This run uses the IHP SG13G2 PDK with a modified .lib file. The gates' delay, capacitance and power values were changed, so the results differ from those of the original IHP SG13G2. The other PDK files (.lef, .gds, wire RC) are unchanged.

[config.mk]
export PLATFORM = ihp-sg13g2
export DESIGN_NAME = fetch_unit
export DESIGN_NICKNAME = d
export VERILOG_FILES = /design/src/rtl/tinychip_pkg.sv /design/src/rtl/fetch_unit_branch_lut.sv /design/src/rtl/fetch_unit.sv
export SDC_FILE = /design/constraint.sdc
export NUM_CORES = 1
export LEC_CHECK = 0
export ABC_CLOCK_PERIOD_IN_PS = 4100
export BUFFER_PORTS_ARGS = -buffer_cell sg13g2_buf_4
export CAP_MARGIN = 20
export CORE_MARGIN = 22
export CORE_UTILIZATION = 55
export CTS_BUF_LIST = sg13g2_buf_4 sg13g2_buf_8
export DETAILED_ROUTE_END_ITERATION = 7
export LIB_FILES = /design/modified/sg13g2_stdcell_typ_1p20V_25C.lib
export PLACE_DENSITY = 0.86
export SKIP_LAST_GASP = 1
export SLEW_MARGIN = 40
export SYNTH_ARGS = -nofsm -noshare
export SYNTH_HDL_FRONTEND = slang
export SYNTH_SLANG_ARGS = --single-unit
[constraint.sdc]
create_clock -name clk -period 4.1 [get_ports clk]
set_input_delay 0 -clock clk [delete_from_list [all_inputs] [get_ports clk]]
set_output_delay 0 -clock clk [all_outputs]
set_load 0.1 [all_outputs]
[src/rtl/tinychip_pkg.sv]
// tinychip_pkg
//   Shared types and constants for the fetch stage.
//   fetch_state_t      : fetch FSM state encoding (IDLE, RUN, HALTED)
//   HALT_INSTR_DEFAULT : instruction word that ends a program
package tinychip_pkg;

  typedef enum logic [1:0] {
    IDLE   = 2'd0,
    RUN    = 2'd1,
    HALTED = 2'd2
  } fetch_state_t;

  localparam logic [8:0] HALT_INSTR_DEFAULT = 9'h1FF;

endpackage

[src/rtl/fetch_unit_branch_lut.sv]
// branch_lut
//   DEPTH x W register file holding branch targets (or signed offsets).
//   One synchronous write port, one asynchronous read port; a read of an
//   index being written in the same cycle returns the old contents.
//   Ports:
//     clk, reset   : clock, async active-high reset (all entries -> 0)
//     we/waddr/wdata : write port
//     raddr/rdata  : combinational read port
module branch_lut #(
  parameter int DEPTH = 32,
  parameter int W     = 10,
  localparam int IDX_W = $clog2(DEPTH)
) (
  input  logic             clk,
  input  logic             reset,
  input  logic             we,
  input  logic [IDX_W-1:0] waddr,
  input  logic [W-1:0]     wdata,
  input  logic [IDX_W-1:0] raddr,
  output logic [W-1:0]     rdata
);

  logic [W-1:0] mem_q [DEPTH];
  logic [W-1:0] mem_d [DEPTH];

  always_comb begin
    for (int i = 0; i < DEPTH; i++) mem_d[i] = mem_q[i];
    if (we) mem_d[waddr] = wdata;
  end

  always_ff @(posedge clk or posedge reset) begin
    if (reset) begin
      for (int i = 0; i < DEPTH; i++) mem_q[i] <= '0;
    end else begin
      for (int i = 0; i < DEPTH; i++) mem_q[i] <= mem_d[i];
    end
  end

  assign rdata = mem_q[raddr];

endmodule

[src/rtl/fetch_unit.sv]
// fetch_unit
//   Instruction-fetch stage: owns the program counter, addresses the
//   instruction memory, hands the fetched word to the controller, resolves
//   taken branches through a writable LUT and flags the halt instruction.
//   Ports:
//     clk, reset          : clock, async active-high reset
//     start               : begin a run at pc=0 (honoured in IDLE/HALTED)
//     stall               : controller back-pressure, freezes pc
//     branch_taken/idx    : redirect pc through lut[branch_idx]
//     lut_we/waddr/wdata  : LUT write port (usable in any state)
//     imem_addr/imem_data : instruction memory interface (combinational read)
//     instr/instr_valid   : fetched word to the controller
//     pc, done            : current program counter, program halted
//   Build option:
//     RELATIVE_BRANCH_EN  : when defined, LUT entries are signed offsets added
//                           to pc; otherwise they are absolute targets.
//
//   state  | meaning
//   -------+------------------------------------------------------------
//   IDLE   | after reset, waiting for start; pc held, no valid instr
//   RUN    | fetching; pc advances by increment or branch unless stalled
//   HALTED | halt word seen; done=1, pc held on halt address until start
module fetch_unit
  import tinychip_pkg::*;
#(
  parameter int                 PC_W       = 10,
  parameter int                 INSTR_W    = 9,
  parameter int                 LUT_DEPTH  = 32,
  parameter logic [INSTR_W-1:0] HALT_INSTR = INSTR_W'(HALT_INSTR_DEFAULT),
  localparam int                IDX_W      = $clog2(LUT_DEPTH)
) (
  input  logic               clk,
  input  logic               reset,
  input  logic               start,
  input  logic               stall,
  input  logic               branch_taken,
  input  logic [IDX_W-1:0]   branch_idx,
  input  logic               lut_we,
  input  logic [IDX_W-1:0]   lut_waddr,
  input  logic [PC_W-1:0]    lut_wdata,
  output logic [PC_W-1:0]    imem_addr,
  input  logic [INSTR_W-1:0] imem_data,
  output logic [INSTR_W-1:0] instr,
  output logic               instr_valid,
  output logic [PC_W-1:0]    pc,
  output logic               done
);

  fetch_state_t    state_q, state_d;
  logic [PC_W-1:0] pc_q, pc_d;
  logic [PC_W-1:0] lut_rdata;
  logic [PC_W-1:0] target;

  branch_lut #(
    .DEPTH (LUT_DEPTH),
    .W     (PC_W)
  ) u_lut (
    .clk   (clk),
    .reset (reset),
    .we    (lut_we),
    .waddr (lut_waddr),
    .wdata (lut_wdata),
    .raddr (branch_idx),
    .rdata (lut_rdata)
  );

`ifdef RELATIVE_BRANCH_EN
  // Same-width two's-complement add gives the signed offset with wrap-around.
  assign target = pc_q + lut_rdata;
`else
  assign target = lut_rdata;
`endif

  always_ff @(posedge clk or posedge reset) begin
    if (reset) begin
      state_q <= IDLE;
      pc_q    <= '0;
    end else begin
      state_q <= state_d;
      pc_q    <= pc_d;
    end
  end

  // Priority in RUN: stall > halt > branch > increment.
  always_comb begin
    state_d = state_q;
    pc_d    = pc_q;
    unique case (state_q)
      IDLE, HALTED: begin
        if (start) begin
          state_d = RUN;
          pc_d    = '0;
        end
      end
      RUN: begin
        if (!stall) begin
          if (imem_data == HALT_INSTR) state_d = HALTED;
          else if (branch_taken)       pc_d    = target;
          else                         pc_d    = pc_q + PC_W'(1);
        end
      end
      default: begin
        state_d = IDLE;
        pc_d    = '0;
      end
    endcase
  end

  always_comb begin
    instr_valid = 1'b0;
    done        = 1'b0;
    unique case (state_q)
      RUN:     instr_valid = !stall;
      HALTED:  done        = 1'b1;
      default: ;
    endcase
  end

  assign imem_addr = pc_q;
  assign pc        = pc_q;
  assign instr     = imem_data;

endmodule

[ihp-sg13g2_excerpts/config.mk]
# Some lines of ihp-sg13g2/config.mk
# The design's config.mk overrides what is set with ?=.
export DONT_USE_CELLS += \
sg13g2_lgcp_1 \
sg13g2_sighold \
sg13g2_slgcp_1 \
sg13g2_dfrbp_2
export CORE_MARGIN ?= 17.5
export PLACE_DENSITY ?= 0.65
export MIN_ROUTING_LAYER    ?= Metal2
export MAX_ROUTING_LAYER    ?= Metal5
[ihp-sg13g2_excerpts/tech.lef]
# Some lines of ihp-sg13g2/lef/sg13g2_tech.lef
LAYER Metal2
  TYPE ROUTING ;
  DIRECTION VERTICAL ;
  PITCH 0.48 ;
  WIDTH 0.20 ;
END Metal2
LAYER Metal3
  TYPE ROUTING ;
  DIRECTION HORIZONTAL ;
  PITCH 0.42 ;
  WIDTH 0.20 ;
END Metal3
LAYER Metal4
  TYPE ROUTING ;
  DIRECTION VERTICAL ;
  PITCH 0.48 ;
  WIDTH 0.20 ;
END Metal4
LAYER Metal5
  TYPE ROUTING ;
  DIRECTION HORIZONTAL ;
  PITCH 0.42 ;
  WIDTH 0.20 ;
END Metal5
# Some lines of ihp-sg13g2/lef/sg13g2_stdcell.lef
SITE CoreSite
  CLASS CORE ;
  SIZE 0.48 BY 3.78 ;
END CoreSite
[ihp-sg13g2_excerpts/setRC.tcl]
# Some lines of ihp-sg13g2/setRC.tcl
# Resistance in kohm and capacitance in pF, per um of wire. Final timing uses extracted values instead.
set_layer_rc -layer Metal2 -resistance 2.53519E-03 -capacitance 1.69121E-04
set_layer_rc -layer Metal3 -resistance 1.54329E-03 -capacitance 1.82832E-04
set_layer_rc -layer Metal4 -resistance 6.31424E-04 -capacitance 1.66454E-04
set_layer_rc -layer Metal5 -resistance 6.84051E-04 -capacitance 8.57431E-05
set_wire_rc -signal -resistance 2.07259E-03 -capacitance 1.73072E-04
set_wire_rc -clock -resistance 2.48603E-03 -capacitance 1.44812E-04
[ihp-sg13g2_excerpts/modified/cells.lib]
/* modified .lib: these are not the original PDK's values */
/* An excerpt, not the whole library; the values are the modified ones that the flow read. Cells:
   for some kinds of gate, the type with the most instances after synthesis (run 1). Some cells of
   the worst setup path after layout (run 1) are included. Some of that path's arcs have their delay
   table, with only the index points near the path's slews and loads. Of an arc's conditions, only
   those that set its delay on the path are kept. Further tables are examples, with their first few
   index points only. Other cells, attributes and tables are omitted. */
/* /design/modified/sg13g2_stdcell_typ_1p20V_25C.lib (modified) */
library (sg13g2_stdcell_typ_1p20V_25C) {
  delay_model : table_lookup;
  capacitive_load_unit (1,pf);
  leakage_power_unit : "1pW";
  time_unit : "1ns";
  voltage_unit : "1V";
  nom_voltage : 1.2;
  power_lut_template (POWER_7x7ds1) {
    variable_1 : input_transition_time;
    variable_2 : total_output_net_capacitance;
  }
  lu_table_template (TIMING_DELAY_7x7ds1) {
    variable_1 : input_net_transition;
    variable_2 : total_output_net_capacitance;
  }
  power_lut_template (passive_POWER_7x1ds1) {
    variable_1 : input_transition_time;
  }
  cell (sg13g2_a21oi_1) {
    area : 9.072;
    cell_leakage_power : 149.965;
    pin (Y) {
      direction : "output";
      function : "!((A1*A2)+B1)";
      max_capacitance : 0.3;
      timing () {
        related_pin : "A1";
        timing_sense : negative_unate;
        timing_type : combinational;
        cell_rise (TIMING_DELAY_7x7ds1) {
          index_1 ("0.0186, 0.0966");
          index_2 ("0.001, 0.0234");
          values ( \
            "0.0492557, 0.187638", \
            "0.0762802, 0.22172" \
          );
        }
      }
    }
    pin (A1) {
      direction : "input";
      capacitance : 0.00280295;
    }
    pin (A2) {
      direction : "input";
      capacitance : 0.00283603;
    }
    pin (B1) {
      direction : "input";
      capacitance : 0.00267681;
    }
  }
  cell (sg13g2_and2_1) {
    area : 9.072;
    cell_leakage_power : 277.972;
    pin (X) {
      direction : "output";
      function : "(A*B)";
      max_capacitance : 0.3;
      timing () {
        related_pin : "A";
        timing_sense : positive_unate;
        timing_type : combinational;
        cell_rise (TIMING_DELAY_7x7ds1) {
          index_1 ("0.0186, 0.0966");
          index_2 ("0.001, 0.0234");
          values ( \
            "0.0689494, 0.140485", \
            "0.102427, 0.174975" \
          );
        }
      }
    }
    pin (A) {
      direction : "input";
      capacitance : 0.0019832;
    }
    pin (B) {
      direction : "input";
      capacitance : 0.00197817;
    }
  }
  cell (sg13g2_buf_1) {
    area : 7.2576;
    cell_leakage_power : 101.492;
    pin (X) {
      direction : "output";
      function : "A";
      max_capacitance : 0.3;
      timing () {
        related_pin : "A";
        timing_sense : positive_unate;
        timing_type : combinational;
        cell_rise (TIMING_DELAY_7x7ds1) {
          index_1 ("0.0186, 0.0966, 0.174, 0.3294");
          index_2 ("0.039, 0.0648, 0.108, 0.18");
          values ( \
            "0.133468, 0.193888, 0.294814, 0.463023", \
            "0.162015, 0.22234, 0.32342, 0.491548", \
            "0.180048, 0.240474, 0.34142, 0.509802", \
            "0.206796, 0.266949, 0.367776, 0.535996" \
          );
        }
      }
      internal_power () {
        related_pin : "A";
        rise_power (POWER_7x7ds1) {
          index_1 ("0.0186, 0.0966");
          index_2 ("0.001, 0.0234");
          values ( \
            "0.00651444, 0.00698184", \
            "0.00620508, 0.00658819" \
          );
        }
      }
    }
    pin (A) {
      direction : "input";
      capacitance : 0.00183335;
    }
  }
  cell (sg13g2_buf_4) {
    area : 14.5152;
    pin (X) {
      direction : "output";
      function : "A";
      max_capacitance : 1.2;
      timing () {
        related_pin : "A";
        timing_sense : positive_unate;
        timing_type : combinational;
        cell_rise (TIMING_DELAY_7x7ds1) {
          index_1 ("0.0186, 0.0966");
          index_2 ("0.001, 0.0936, 0.156");
          values ( \
            "0.0595247, 0.123036, 0.160015", \
            "0.0945521, 0.159057, 0.195843" \
          );
        }
      }
    }
    pin (A) {
      direction : "input";
      capacitance : 0.00299874;
    }
  }
  cell (sg13g2_dfrbpq_1) {
    area : 48.9888;
    cell_leakage_power : 1005.72;
    pin (Q) {
      direction : "output";
      function : "IQ";
      max_capacitance : 0.3;
      timing () {
        related_pin : "CLK";
        timing_sense : non_unate;
        timing_type : rising_edge;
        cell_rise (TIMING_DELAY_7x7ds1) {
          index_1 ("0.0186, 0.0966");
          index_2 ("0.001, 0.0234, 0.039");
          values ( \
            "0.139118, 0.197185, 0.235736", \
            "0.172556, 0.231135, 0.269789" \
          );
        }
      }
    }
    pin (CLK) {
      direction : "input";
      capacitance : 0.00213265;
      internal_power () {
        rise_power (passive_POWER_7x1ds1) {
          index_1 ("0.0186, 0.0966, 0.174");
          values ( \
            "0.0177853, 0.0171634, 0.0172059" \
          );
        }
      }
    }
    pin (D) {
      direction : "input";
      capacitance : 0.00109311;
    }
    pin (RESET_B) {
      direction : "input";
      capacitance : 0.00391673;
    }
    ff (IQ,IQN) {
      clear : "RESET_B'";
      clocked_on : "CLK";
      next_state : "D";
    }
  }
  cell (sg13g2_inv_1) {
    area : 5.4432;
    cell_leakage_power : 127.266;
    pin (Y) {
      direction : "output";
      function : "!(A)";
      max_capacitance : 0.3;
      timing () {
        related_pin : "A";
        timing_sense : negative_unate;
        timing_type : combinational;
        cell_rise (TIMING_DELAY_7x7ds1) {
          index_1 ("0.0186, 0.0966, 0.174");
          index_2 ("0.001, 0.0234, 0.039");
          values ( \
            "0.0176856, 0.0730113, 0.110198", \
            "0.0342567, 0.109546, 0.148214", \
            "0.042535, 0.138486, 0.181664" \
          );
        }
      }
    }
    pin (A) {
      direction : "input";
      capacitance : 0.00235131;
    }
  }
  cell (sg13g2_mux2_1) {
    area : 18.144;
    cell_leakage_power : 502.532;
    pin (X) {
      direction : "output";
      function : "(!S*A0)+(S*A1)";
      max_capacitance : 0.3;
      internal_power () {
        related_pin : "S";
        rise_power (POWER_7x7ds1) {
          index_1 ("0.0186, 0.0966, 0.174");
          index_2 ("0.001, 0.0234");
          values ( \
            "0.0127982, 0.0133349", \
            "0.0126695, 0.0131789", \
            "0.0126255, 0.0130351" \
          );
        }
      }
    }
    pin (A0) {
      direction : "input";
      capacitance : 0.00214102;
    }
    pin (A1) {
      direction : "input";
      capacitance : 0.00222115;
    }
    pin (S) {
      direction : "input";
      capacitance : 0.00388874;
    }
  }
  cell (sg13g2_mux4_1) {
    area : 38.1024;
    pin (X) {
      direction : "output";
      function : "(A0*(!S0*!S1))+(A1*(S0*!S1))+(A2*(!S0*S1))+(A3*(S0*S1))";
      max_capacitance : 0.3;
      timing () {
        related_pin : "S0";
        timing_sense : negative_unate;
        timing_type : combinational;
        when : "(A2 * !A3 * S1)";
        cell_fall (TIMING_DELAY_7x7ds1) {
          index_1 ("0.174, 0.3294, 0.6408");
          index_2 ("0.001, 0.0234");
          values ( \
            "0.277863, 0.364228", \
            "0.317627, 0.403788", \
            "0.377035, 0.463482" \
          );
        }
      }
    }
    pin (A0) {
      direction : "input";
      capacitance : 0.00214245;
    }
    pin (A1) {
      direction : "input";
      capacitance : 0.002125;
    }
    pin (A2) {
      direction : "input";
      capacitance : 0.00214141;
    }
    pin (A3) {
      direction : "input";
      capacitance : 0.00218896;
    }
    pin (S0) {
      direction : "input";
      capacitance : 0.00635156;
    }
    pin (S1) {
      direction : "input";
      capacitance : 0.0038639;
    }
  }
  cell (sg13g2_nand2b_1) {
    area : 9.072;
    pin (Y) {
      direction : "output";
      function : "!(!A_N*B)";
      max_capacitance : 0.3;
      timing () {
        related_pin : "A_N";
        timing_sense : positive_unate;
        timing_type : combinational;
        cell_fall (TIMING_DELAY_7x7ds1) {
          index_1 ("0.0186, 0.0966");
          index_2 ("0.001, 0.0234");
          values ( \
            "0.0601443, 0.152339", \
            "0.0910638, 0.183828" \
          );
        }
      }
    }
    pin (A_N) {
      direction : "input";
      capacitance : 0.00197312;
    }
    pin (B) {
      direction : "input";
      capacitance : 0.00266233;
    }
  }
  cell (sg13g2_nand3_1) {
    area : 9.072;
    cell_leakage_power : 81.9537;
    pin (Y) {
      direction : "output";
      function : "!(A*B*C)";
      max_capacitance : 0.3;
    }
    pin (A) {
      direction : "input";
      capacitance : 0.0025342;
    }
    pin (B) {
      direction : "input";
      capacitance : 0.00264835;
    }
    pin (C) {
      direction : "input";
      capacitance : 0.00262167;
    }
  }
  cell (sg13g2_nor2_1) {
    area : 7.2576;
    cell_leakage_power : 121.898;
    pin (Y) {
      direction : "output";
      function : "!(A+B)";
      max_capacitance : 0.3;
      timing () {
        related_pin : "A";
        timing_sense : negative_unate;
        timing_type : combinational;
        cell_rise (TIMING_DELAY_7x7ds1) {
          index_1 ("0.0186, 0.0966, 0.174");
          index_2 ("0.001, 0.0234, 0.039");
          values ( \
            "0.0318804, 0.131417, 0.199649", \
            "0.0498641, 0.15507, 0.223532", \
            "0.0596357, 0.175709, 0.245044" \
          );
        }
      }
    }
    pin (A) {
      direction : "input";
      capacitance : 0.00322312;
    }
    pin (B) {
      direction : "input";
      capacitance : 0.0030942;
    }
  }
  cell (sg13g2_o21ai_1) {
    area : 9.072;
    cell_leakage_power : 143.103;
    pin (Y) {
      direction : "output";
      function : "!((A1+A2)*B1)";
      max_capacitance : 0.3;
      timing () {
        related_pin : "A2";
        timing_sense : negative_unate;
        timing_type : combinational;
        cell_fall (TIMING_DELAY_7x7ds1) {
          index_1 ("0.0186, 0.0966, 0.174");
          index_2 ("0.001, 0.0234, 0.039");
          values ( \
            "0.0373563, 0.126989, 0.187967", \
            "0.0594373, 0.160304, 0.222069", \
            "0.0715077, 0.187769, 0.252462" \
          );
        }
      }
    }
    pin (A1) {
      direction : "input";
      capacitance : 0.00296696;
    }
    pin (A2) {
      direction : "input";
      capacitance : 0.00293973;
    }
    pin (B1) {
      direction : "input";
      capacitance : 0.00282447;
    }
  }
  cell (sg13g2_or2_1) {
    area : 9.072;
    cell_leakage_power : 194.173;
    pin (X) {
      direction : "output";
      function : "(A+B)";
      max_capacitance : 0.3;
      timing () {
        related_pin : "A";
        timing_sense : positive_unate;
        timing_type : combinational;
        cell_rise (TIMING_DELAY_7x7ds1) {
          index_1 ("0.0186, 0.0966, 0.174");
          index_2 ("0.001, 0.0234, 0.039");
          values ( \
            "0.054112, 0.117447, 0.159143", \
            "0.0897892, 0.153627, 0.195373", \
            "0.112797, 0.177469, 0.219177" \
          );
        }
      }
    }
    pin (A) {
      direction : "input";
      capacitance : 0.001975;
    }
    pin (B) {
      direction : "input";
      capacitance : 0.0018377;
    }
  }
}
Results with the modified .lib:
The excerpt's cells in the synthesized netlist (run 1)

Cells by type:

| cell type                     | number | area of all instances (um^2) |
|---|---|---|
| dfrbpq_1                      | 332    | 16264.3 |
| mux2_1                        | 327    | 5933.1 |
| mux4_1                        | 96     | 3657.8 |
| buf_1                         | 69     | 500.8 |
| nor2_1                        | 33     | 239.5 |
| nand3_1                       | 19     | 172.4 |
| o21ai_1                       | 18     | 163.3 |
| buf_4                         | 10     | 145.2 |
| inv_1                         | 9      | 49.0 |
| nand2b_1                      | 8      | 72.6 |
| or2_1                         | 6      | 54.4 |
| a21oi_1                       | 4      | 36.3 |
| and2_1                        | 3      | 27.2 |
| types not in the excerpt (15) | 117    | 1444.3 |
| total                         | 1051   | 28760.1 |

Slew, load and delay along the final worst setup path (run 1)

Loads are pin plus wire capacitance. Wire resistance can move a delay away from a plain table lookup.

Path kind: input-to-reg
Input arrival: 0.0000 ns

Arc by arc:

| cell type | pins     | edges        | wire delay to the input (ns) | input transition (ns) | fanout | load (pF) | arc delay (ns) |
|---|---|---|---|---|---|---|---|
| buf_4     | A -> X   | rise -> rise | 0.0001                       | 0.0001                | 7      | 0.0636    | 0.0930 |
| buf_1     | A -> X   | rise -> rise | 0.0011                       | 0.0649                | 8      | 0.0651    | 0.2108 |
| buf_1     | A -> X   | rise -> rise | 0.0018                       | 0.2260                | 6      | 0.0480    | 0.2097 |
| buf_1     | A -> X   | rise -> rise | 0.0007                       | 0.1688                | 7      | 0.0636    | 0.2353 |
| mux4_1    | S0 -> X  | rise -> fall | 0.0005                       | 0.2210                | 1      | 0.0034    | 0.2993 |
| mux4_1    | A2 -> X  | fall -> fall | 0.0000                       | 0.0452                | 1      | 0.0130    | 0.2399 |
| nand2b_1  | A_N -> Y | fall -> fall | 0.0003                       | 0.0770                | 1      | 0.0077    | 0.1111 |
| o21ai_1   | B1 -> Y  | fall -> rise | 0.0001                       | 0.0595                | 1      | 0.0056    | 0.0537 |
| o21ai_1   | A2 -> Y  | rise -> fall | 0.0000                       | 0.0887                | 1      | 0.0027    | 0.0648 |

Arrival: 1.5223 ns
Required time: 4.2122 ns
Path slack: 2.6899 ns

Results with the modified .lib:
==> reports/metrics.cfg, run 1 <==
[timing]
worst_pin_slew_ns=0.543
rsz0062_at_grt=false
fin_crit_sh_pct=34.4
relSlewSlack_pct=78.3
fin_skew_ns=0.00731
fin_tns_setup_ns=0
setup_viol=0
drv_fanout=0
post-route-min-period_ns=1.41
max_freq_mhz=709
hold_viol=0
maxSlewViolCount=0

[detailed_routing]
viasPerCell=7.62
firstDrtPassIters=5
ant_nets=0
vias=9306
wl_um=53000
wire_per_inst_um=43.4
drc_errors=0
drt_iter0_markers=485

[cts]
path_clk_slew_ns=0.02
cts.path.max_buffers=3
cts_tree=built
cts_resized=0
cts_max_level=3
clk_latency_ns=0.23
cts_buffers=51
cts_root_buf=buf_8
cts_setup_buffers=0
holdBufCountCts=11
cts_sinks=332

[floorplanning]
fp.dieH_um=273
start_util_pct=55.5
coreArea_mm2=0.0518
die-area_mm2=0.0743
io_pins=66
nWellTaps=0
row_count=60
die_x_um=273

[critical_path]
cp_data_required_time_ns=4.21
crit_path_max_fanout=8
cp.arrival_ns=1.52
reg2reg_slack_ns=2.90
crit_path_start_kind=input pin
crit_type=in -> reg
end_kind=flop

[logic_synthesis]
netlist_instances=1051
syn_nets=1086
netlist.area_leader.share_pct=56.6
synth_flop_cell=dfrbpq_1
synth.most_common_cell=dfrbpq_1
yosys_warnings=1
synth_commonest_cells=dfrbpq_1, mux2_1, mux4_1
avgSynthCellArea_um2=27.4
synth_area_leaders=dfrbpq_1, mux2_1, mux4_1
yosys.area.top_type=dfrbpq_1
syn_area_mm2=0.0288
yosysSeqAreaShare_pct=56.6
ys_seq_elements=332
ys_types=28

[cells_and_area]
n_fill_cell=2289
multi_input_area_mm2=0.0110
final_util_pct=59.8
fin_nets=1251
antenna_cells=0
fin_area_mm2=0.0310
syn2layout_area_growth_pct=7.84
regArea_mm2=0.0163
layout-drive-gt1-share_pct=10.4

[global_route]
grt_max_degree=9
antenna_found_initial=0
grt_usage_pct=9.48
grt_pass1_wl_um=80400
grt_pass1_vias=10300
grt_overflow=0

[power]
leakagePower_nw=1730
peakVddDrop_v=0.00370
powerDensity_mw_per_mm2=378

[placed_design]
dp_hpwl_um=40000
gp_congestion=0.518
place_area_mm2=0.0295
io_buffers=65

[job]
drv_cap=0

[hold_path]
min_path_type=in -> async

[run_status]
run_status=completed

[logic make-up (layout without fill, tap and decap cells)]
group | count (synthesis) | after routing | share of synthesized area (%)
mux | 423 | 423 | 33.3
compound gates | 25 | 25 | 0.839
flops | 332 | 332 | 56.6
simple gates | 129 | 129 | 4.01
buf+inv | 142 | 312 | 5.25
[per-layer routing]
metal	track usage [%]	up-vias	wire (um)
Metal4	0.0882	4	1250
Metal2	21.7	4571	25900
Metal1	-	4536	-
Metal5	0	-	23
Metal3	16.6	195	25900
[path summary, 6_finish.rpt]
path                       depth (start not counted)          endpoint             start
min in group clk                                   5        state_q[1]      imem_data[5]
hold / removal                                     2   u_lut.mem_q[62]             reset
max in group asynchronous                          9  u_lut.mem_q[190]             reset
setup / recovery                                   9      imem_addr[6]     branch_idx[0]
setup reg to reg                                   5      imem_addr[9]        state_q[0]
hold reg to reg                                    1  u_lut.mem_q[100]  u_lut.mem_q[100]
[flip-flops by register name (all words and copies together), names as in the netlist]
name / cells
state_q: 2
imem_addr: 10
u_lut.mem_q: 320
[metrics by stage]
step / hold slack, ns / std cells / total power, mW / worst slack (ns)
after floorplan: 0.116 / 1051 / 9.66 / 0.263
after global placement: 0.161 / 1151 / 9.85 / 2.49
after detailed placement: 0.162 / 1151 / 9.88 / 2.45
after CTS: 0.00185 / 1220 / 11.7 / 2.71
after global routing: 0.0188 / 1221 / 11.9 / 2.60
final: 0.0233 / 1221 / 11.7 / 2.69
[power breakdown]
group	internal, mW	total, mW	switching [mW]
combinational	0.808	1.27	0.460
sequential	8.37	8.58	0.213
clock	1.17	1.86	0.687
total	10.3	11.7	1.36
[layout by cell type (no fill, tap or decap)]
master and instances:
mux4_1 96, nor2b_1 6, a221oi_1 2, nand3b_1 9
inv_4 1, nand2b_1 8, nand2_1 18, dfrbpq_1 332
nand4_1 8, or2_1 6, buf_1 167, buf_8 57
dlygate4sd3_1 12, buf_4 65, mux2_1 327, o21ai_1 18
and3_1 2, nor2_2 1, nand3_1 19, a21oi_1 4
nor3_1 11, nor2_1 33, inv_1 9, a21o_1 1
and2_1 3, inv_2 1, nor3_2 2, nor4_1 3
[worst max-delay path: stages]
cell and delay (ns):
buf_4 0.09, buf_1 0.21, buf_1 0.21, buf_1 0.24
mux4_1 0.30, mux4_1 0.24, nand2b_1 0.11, o21ai_1 0.05
o21ai_1 0.06
[cell type report]
class / count / share of cell area (%)
inverter: 10 / 0.181
clock buffer: 57 / 4.34
multi-input combinational: 577 / 35.4
clock inverter: 1 / 0.0351
sequential: 332 / 52.4
timing repair buffer: 244 / 7.58
(Power assumes the default switching activity.)
==> run 2, diff against run 1 <==
--- a/config.mk
+++ b/config.mk
@@ -5,7 +5,7 @@
 export SDC_FILE = /design/constraint.sdc
 export NUM_CORES = 1
 export LEC_CHECK = 0
-export ABC_CLOCK_PERIOD_IN_PS = 4100
+export ABC_CLOCK_PERIOD_IN_PS = 1300
 export BUFFER_PORTS_ARGS = -buffer_cell sg13g2_buf_4
 export CAP_MARGIN = 20
 export CORE_MARGIN = 22
@@ -13,7 +13,7 @@
 export CTS_BUF_LIST = sg13g2_buf_4 sg13g2_buf_8
 export DETAILED_ROUTE_END_ITERATION = 7
 export LIB_FILES = /design/modified/sg13g2_stdcell_typ_1p20V_25C.lib
-export PLACE_DENSITY = 0.86
+export PLACE_DENSITY = 0.83
 export SKIP_LAST_GASP = 1
 export SLEW_MARGIN = 40
 export SYNTH_ARGS = -nofsm -noshare
==> constraint.sdc (replaced) <==
create_clock -name clk -period 1.3 [get_ports clk]
set_input_delay 0 -clock clk [delete_from_list [all_inputs] [get_ports clk]]
set_output_delay 0 -clock clk [all_outputs]
set_load 0.1 [all_outputs]
Results with the modified .lib:
==> run 2 against run 1 <==
Against the previous run: critical path depth fell by 3; combinational power grew to 3.2 times the previous value; core utilization increased by 0.82 points; register-to-register slack got worse by 2.7 ns; clock skew fell by 0.0030 ns; cell area up 1.4%; setup slack lost 2.5 ns; highest routed layer unchanged; sequential share of layout area shrank 0.71 points; count of clock-buffer cells in the layout stayed put.
==> reports/metrics.cfg, run 2 (synthesized netlist as in run 1, its figures left out) <==
[cts]
cts_setup_buffers=0  ; unchanged
path_clk_slew_ns=0.03  ; about the same
cts_root_buf=buf_8
cts_sinks=332  ; unchanged
cts_tree=built
cts.path.max_buffers=3  ; unchanged
cts_resized=0  ; unchanged
cts_buffers=51  ; unchanged
clk_latency_ns=0.23  ; about the same
cts_max_level=3  ; unchanged
holdBufCountCts=11  ; unchanged

[global_route]
grt_pass1_vias=10300  ; -0.039%
antenna_found_initial=0  ; unchanged
grt_max_degree=9  ; unchanged
grt_usage_pct=9.37  ; -0.12 points
use_metal2_pct=21.2  ; -0.45 points
grt-busiest-layer=Metal2
grt_overflow=0  ; unchanged
grt_pass1_wl_um=79500  ; -1.1%
gr-usage-metal3_pct=16.5  ; -0.14 points
grtUsagemetal4_pct=0.188  ; +0.10 points

[timing]
maxSlewViolCount=0  ; unchanged
rsz0062_at_grt=false
drv_fanout=0  ; unchanged
fin_skew_ns=0.00434  ; -0.00297 ns
hold_viol=0  ; unchanged
max_freq_mhz=887
setup_ws_ns=0.173  ; -2.52 ns
fin_crit_sh_pct=86.7
worst_pin_slew_ns=0.298  ; -0.245 ns
relSlewSlack_pct=88.1  ; +9.8 points
post-route-min-period_ns=1.13
setup_viol=0  ; unchanged
fin_tns_setup_ns=0  ; unchanged

[hold_path]
min_path_type=in -> reg
holdCritStartpoint=lut_wdata[1]
hold_depth=2
min_to=u_lut.mem_q[1]

[detailed_routing]
dr_wl_metal3_um=26000  ; +0.27%
vias=9272  ; -0.37%
wl_metal2_um=25600  ; -0.98%
wl_um=52700  ; -0.64%
wire_per_inst_um=41.5  ; -4.6%
firstDrtPassIters=4  ; -1
viasPerCell=7.30  ; -4.3%
drc_errors=0  ; unchanged
ant_nets=0  ; unchanged
drt_iter0_markers=390  ; -20%
route.metal4.wl_um=1110  ; -11%

[critical_path]
worstRegToRegCells=6  ; +1
cp.arrival_ns=1.24  ; -0.28 ns
crit_type=reg -> reg
crit_family=simple AND/OR/NAND/NOR gates
crit_path_top_delay_cell=nor3_2
crit_path_start_kind=flop
cp_data_required_time_ns=1.42  ; -2.79 ns
crit_path_max_fanout=8  ; unchanged
slowest_delay_ns=0.19  ; -0.11 ns
r2r_start=state_q[0]
critPathMostFrequentCell=nand2b_1
reg2reg_to=imem_addr[4]
path_buf_inv=1  ; -3
reg2reg_slack_ns=0.17  ; -2.73 ns
end_kind=flop
cp_cell_sequence=nand2b_1, nand2b_1, nor3_2, buf_2, nand3_1, nand4_1

[floorplanning]
coreArea_mm2=0.0518  ; unchanged
die_x_um=273  ; unchanged
io_pins=66  ; unchanged
nWellTaps=0  ; unchanged
row_count=60  ; unchanged
fp.dieH_um=273  ; unchanged
die-area_mm2=0.0743  ; unchanged
start_util_pct=55.5  ; unchanged

[cells_and_area]
largest_reg_flops=320  ; unchanged
final_common_cell=dfrbpq_1
syn2layout_area_growth_pct=9.31
regMostFlops=u_lut.mem_q
layout-drive-gt1-share_pct=12.8  ; +2.4 points
n_fill_cell=2313  ; +1.0%
mostFrequentLayoutCells=dfrbpq_1, mux2_1, buf_1
antenna_cells=0  ; unchanged
fin_nets=1301  ; +4.0%

[placed_design]
gp_congestion=0.517  ; -0.17%
dpl_worst_slack_ns=0.0561  ; -2.39 ns
dp_hpwl_um=40300  ; +0.73%
io_buffers=65  ; unchanged

[job]
drv_cap=0  ; unchanged

[power]
leakagePower_nw=1710  ; -1.6%
peakVddDrop_v=0.00947  ; +160%
powerDensity_mw_per_mm2=1170  ; +210%

[run_status]
run_status=completed

[run 2: worst max-delay path by stage]
stage | startpoint | endpoint | slack (ns) | cells after the start
floorplan | imem_addr[0] | imem_addr[5] | 0.07 | 7
global placement | branch_idx[2] | imem_addr[9] | 0.08 | 7
detailed placement | branch_idx[2] | imem_addr[1] | 0.06 | 8
CTS | state_q[0] | imem_addr[4] | 0.16 | 6
global route | state_q[0] | imem_addr[4] | 0.05 | 6
finish | state_q[0] | imem_addr[4] | 0.17 | 6
[run 2: per-stage QoR]
stage | cells | hold WS, ns | area [um^2] | total power, mW | util [%]
2_1_floorplan | 1051 | 0.116 | 28800 | 30.2 | -
3_3_place_gp | 1202 | 0.161 | 29900 | 31.1 | 57.7
3_5_place_dp | 1202 | 0.162 | 29900 | 31.2 | 57.7
4_1_cts | 1271 | 0.0122 | 31400 | 36.9 | 60.7
5_1_grt | 1271 | 0.00559 | 31400 | 37.6 | 60.7
6_report | 1271 | 0.0111 | 31400 | 36.9 | 60.7
[run 2: report_power, final]
group	total [mW]	internal, mW	switching [mW]
Clock	5.82	3.68	2.14
Combinational	4.04	2.57	1.47
Sequential	27.1	26.4	0.660
[run 2: layer usage]
metal | share of wire (%) | vias to the layer above
Metal1 | - | 4636
Metal2 | 49 | 4515
Metal3 | 49 | 119
Metal4 | 2.1 | 2
Metal5 | 0.011 | -
[run 2: cell type report]
type	count	area (um^2)	share of cell area, %
clock buffers	57	1340	4.28
inverters	10	61.7	0.196
multi-input cells	577	11000	34.9
clock inverters	1	10.9	0.0346
flip-flops and latches	332	16300	51.7
repair buffers	294	2770	8.81
==> run 3, diff against run 2 <==
--- a/config.mk
+++ b/config.mk
@@ -13,9 +13,11 @@
 export CTS_BUF_LIST = sg13g2_buf_4 sg13g2_buf_8
 export DETAILED_ROUTE_END_ITERATION = 7
 export LIB_FILES = /design/modified/sg13g2_stdcell_typ_1p20V_25C.lib
-export PLACE_DENSITY = 0.83
+export PLACE_DENSITY = 0.85
+export RECOVER_POWER = 25
 export SKIP_LAST_GASP = 1
 export SLEW_MARGIN = 40
 export SYNTH_ARGS = -nofsm -noshare
 export SYNTH_HDL_FRONTEND = slang
 export SYNTH_SLANG_ARGS = --single-unit
+export TNS_END_PERCENT = 5
Results with the modified .lib:
==> run 3 against run 2 <==
Against the previous run: critical path depth is the same; worst hold slack improved by 0.018 ns; combinational power down 3%; maximum frequency grew 0.76%; count of clock-buffer cells in the layout unchanged; cell count unchanged; clock power barely moved; setup slack improved by 0.0085 ns; sequential cell count is the same; register-to-register slack better by 0.02 ns; critical path type is now in -> async; critical endpoint is now u_lut.mem_q[256].
==> reports/metrics.cfg, run 3 (synthesized netlist as in run 1, its figures left out) <==
[run_status]
run_status=completed

[critical_path]
endpoint=u_lut.mem_q[256]
crit_path_max_fanout=8  ; unchanged
cp.arrival_ns=1.20  ; -0.04 ns
crit_start=reset
cp_data_required_time_ns=1.38  ; -0.04 ns
reg2reg_slack_ns=0.19  ; +0.02 ns
worstRegToRegCells=6  ; unchanged
end_kind=async pin
crit_path_top_delay_cell=dlygate4sd3_1
cp_cell_sequence=dlygate4sd3_1, dlygate4sd2_1, inv_1, buf_1, buf_1, buf_1
crit_path_start_kind=input pin
slowest_delay_ns=0.30  ; +0.11 ns
r2r_start=state_q[1]
crit_type=in -> async
critPathMostFrequentCell=buf_1
reg2reg_to=imem_addr[8]

[cells_and_area]
layout-drive-gt1-share_pct=10.1  ; -2.7 points
final_util_pct=60.2  ; -0.47 points
instances_no_fill=1271  ; unchanged
largest_reg_flops=320  ; unchanged
mostFrequentLayoutCells=dfrbpq_1, mux2_1, buf_1
fin_nets=1301  ; unchanged
syn2layout_area_growth_pct=8.45
regMostFlops=u_lut.mem_q
final_common_cell=dfrbpq_1
antenna_cells=0  ; unchanged
fin_area_mm2=0.0312  ; -0.78%

[detailed_routing]
wl_um=53700  ; +1.9%
drt_iter0_markers=521  ; +34%
firstDrtPassIters=5  ; +1
wire_per_inst_um=42.2  ; +1.9%
ant_nets=0  ; unchanged
vias=9553  ; +3.0%
dr_wl_metal3_um=26000  ; +0.23%
route.metal4.wl_um=1320  ; +19%
dr.max_layer_used=Metal5
viasPerCell=7.52  ; +3.0%
drc_errors=0  ; unchanged
wl_metal2_um=26200  ; +2.4%

[placed_design]
place_area_mm2=0.0299  ; about the same
dp_cells=1201  ; -0.083%
io_buffers=65  ; unchanged
dp_hpwl_um=40800  ; +1.2%
gp_congestion=0.518  ; about the same
dpl_worst_slack_ns=0.0790  ; +0.0229 ns

[timing]
setup_ws_ns=0.181  ; +0.00853 ns
fin_crit_sh_pct=86.1  ; -0.66 points
worst_pin_slew_ns=0.423  ; +0.124 ns
setup_viol=0  ; unchanged
max_freq_mhz=894  ; +0.76%
drv_fanout=0  ; unchanged
rsz0062_at_grt=false
post-route-min-period_ns=1.12  ; -0.00853 ns
fin_skew_ns=0.00827  ; +0.00393 ns
fin_tns_setup_ns=0  ; unchanged
hold_viol=0  ; unchanged
maxSlewViolCount=0  ; unchanged
holdWs_ns=0.0292  ; +0.0181 ns
relSlewSlack_pct=83.1  ; -4.9 points

[power]
p_total_mw=36.8  ; -0.27%
powerDensity_mw_per_mm2=1180  ; +0.51%
peakVddDrop_v=0.0119  ; +26%
leakagePower_nw=1710  ; about the same

[floorplanning]
row_count=60  ; unchanged
io_pins=66  ; unchanged
fp.dieH_um=273  ; unchanged
die-area_mm2=0.0743  ; unchanged
start_util_pct=55.5  ; unchanged
coreArea_mm2=0.0518  ; unchanged
nWellTaps=0  ; unchanged
die_x_um=273  ; unchanged

[cts]
path_clk_slew_ns=0.02  ; about the same
cts_tree=built
cts_setup_buffers=0  ; unchanged
holdBufCountCts=12  ; +1
clk_latency_ns=0.23  ; about the same
cts.path.max_buffers=3  ; unchanged
cts_root_buf=buf_8
cts_max_level=3  ; unchanged
cts_resized=0  ; unchanged
cts_buffers=51  ; unchanged
cts_sinks=332  ; unchanged

[global_route]
antenna_found_initial=0  ; unchanged
grt_max_degree=9  ; unchanged
grt_overflow=0  ; unchanged
grt_pass1_wl_um=81000  ; +1.8%
grt_pass1_vias=10500  ; +1.8%
grt_usage_pct=9.56  ; +0.19 points

[hold_path]
hold_depth=3  ; +1
min_path_type=in -> reg

[job]
drv_cap=0  ; unchanged

[run 3: changes by cell type in the layout (fill, tap and decap cells not counted), sizes merged]
| cell | before | now |
|---|---|---|
| buf | 340 | 338 |
| dlygate4sd2 | 0 | 1 |
| dlygate4sd3 | 11 | 12 |
[run 3: power by group]
part / internal, mW / switching (mW)
Clock: 3.69 / 2.15
Sequential: 26.4 / 0.668
Combinational: 2.46 / 1.46
Total: 32.5 / 4.27
[run 3: worst min path at each step]
stage / endpoint / from / slack, ns
6_report: imem_addr[6] / branch_taken / 0.03
5_1_grt: imem_addr[6] / branch_taken / 0.03
4_1_cts: imem_addr[6] / branch_taken / 0.01
3_5_place_dp: instr[3] / imem_data[3] / 0.16
3_3_place_gp: instr[6] / imem_data[6] / 0.16
2_1_floorplan: state_q[1] / start / 0.12
[run 3: routing by layer]
metal   vias up  track usage [%]
Metal1     4650                -
Metal2     4689             22.3
Metal3      208             16.4
Metal4        6           0.0471
Metal5        -           0.0514
[run 3: area by class of cell]
type                    count  area [um^2]
repair buffers            294         2540
fillers                  2347        20600
flip-flops and latches    332        16300
multi-input cells         577        11000
clock buffers              57         1340
inverters                  10         56.2
clock inverters             1         10.9
[run 3: critical path, delay by kind of cell]
family                 cells  cell delay [ns]
buffers and inverters      6             1.20
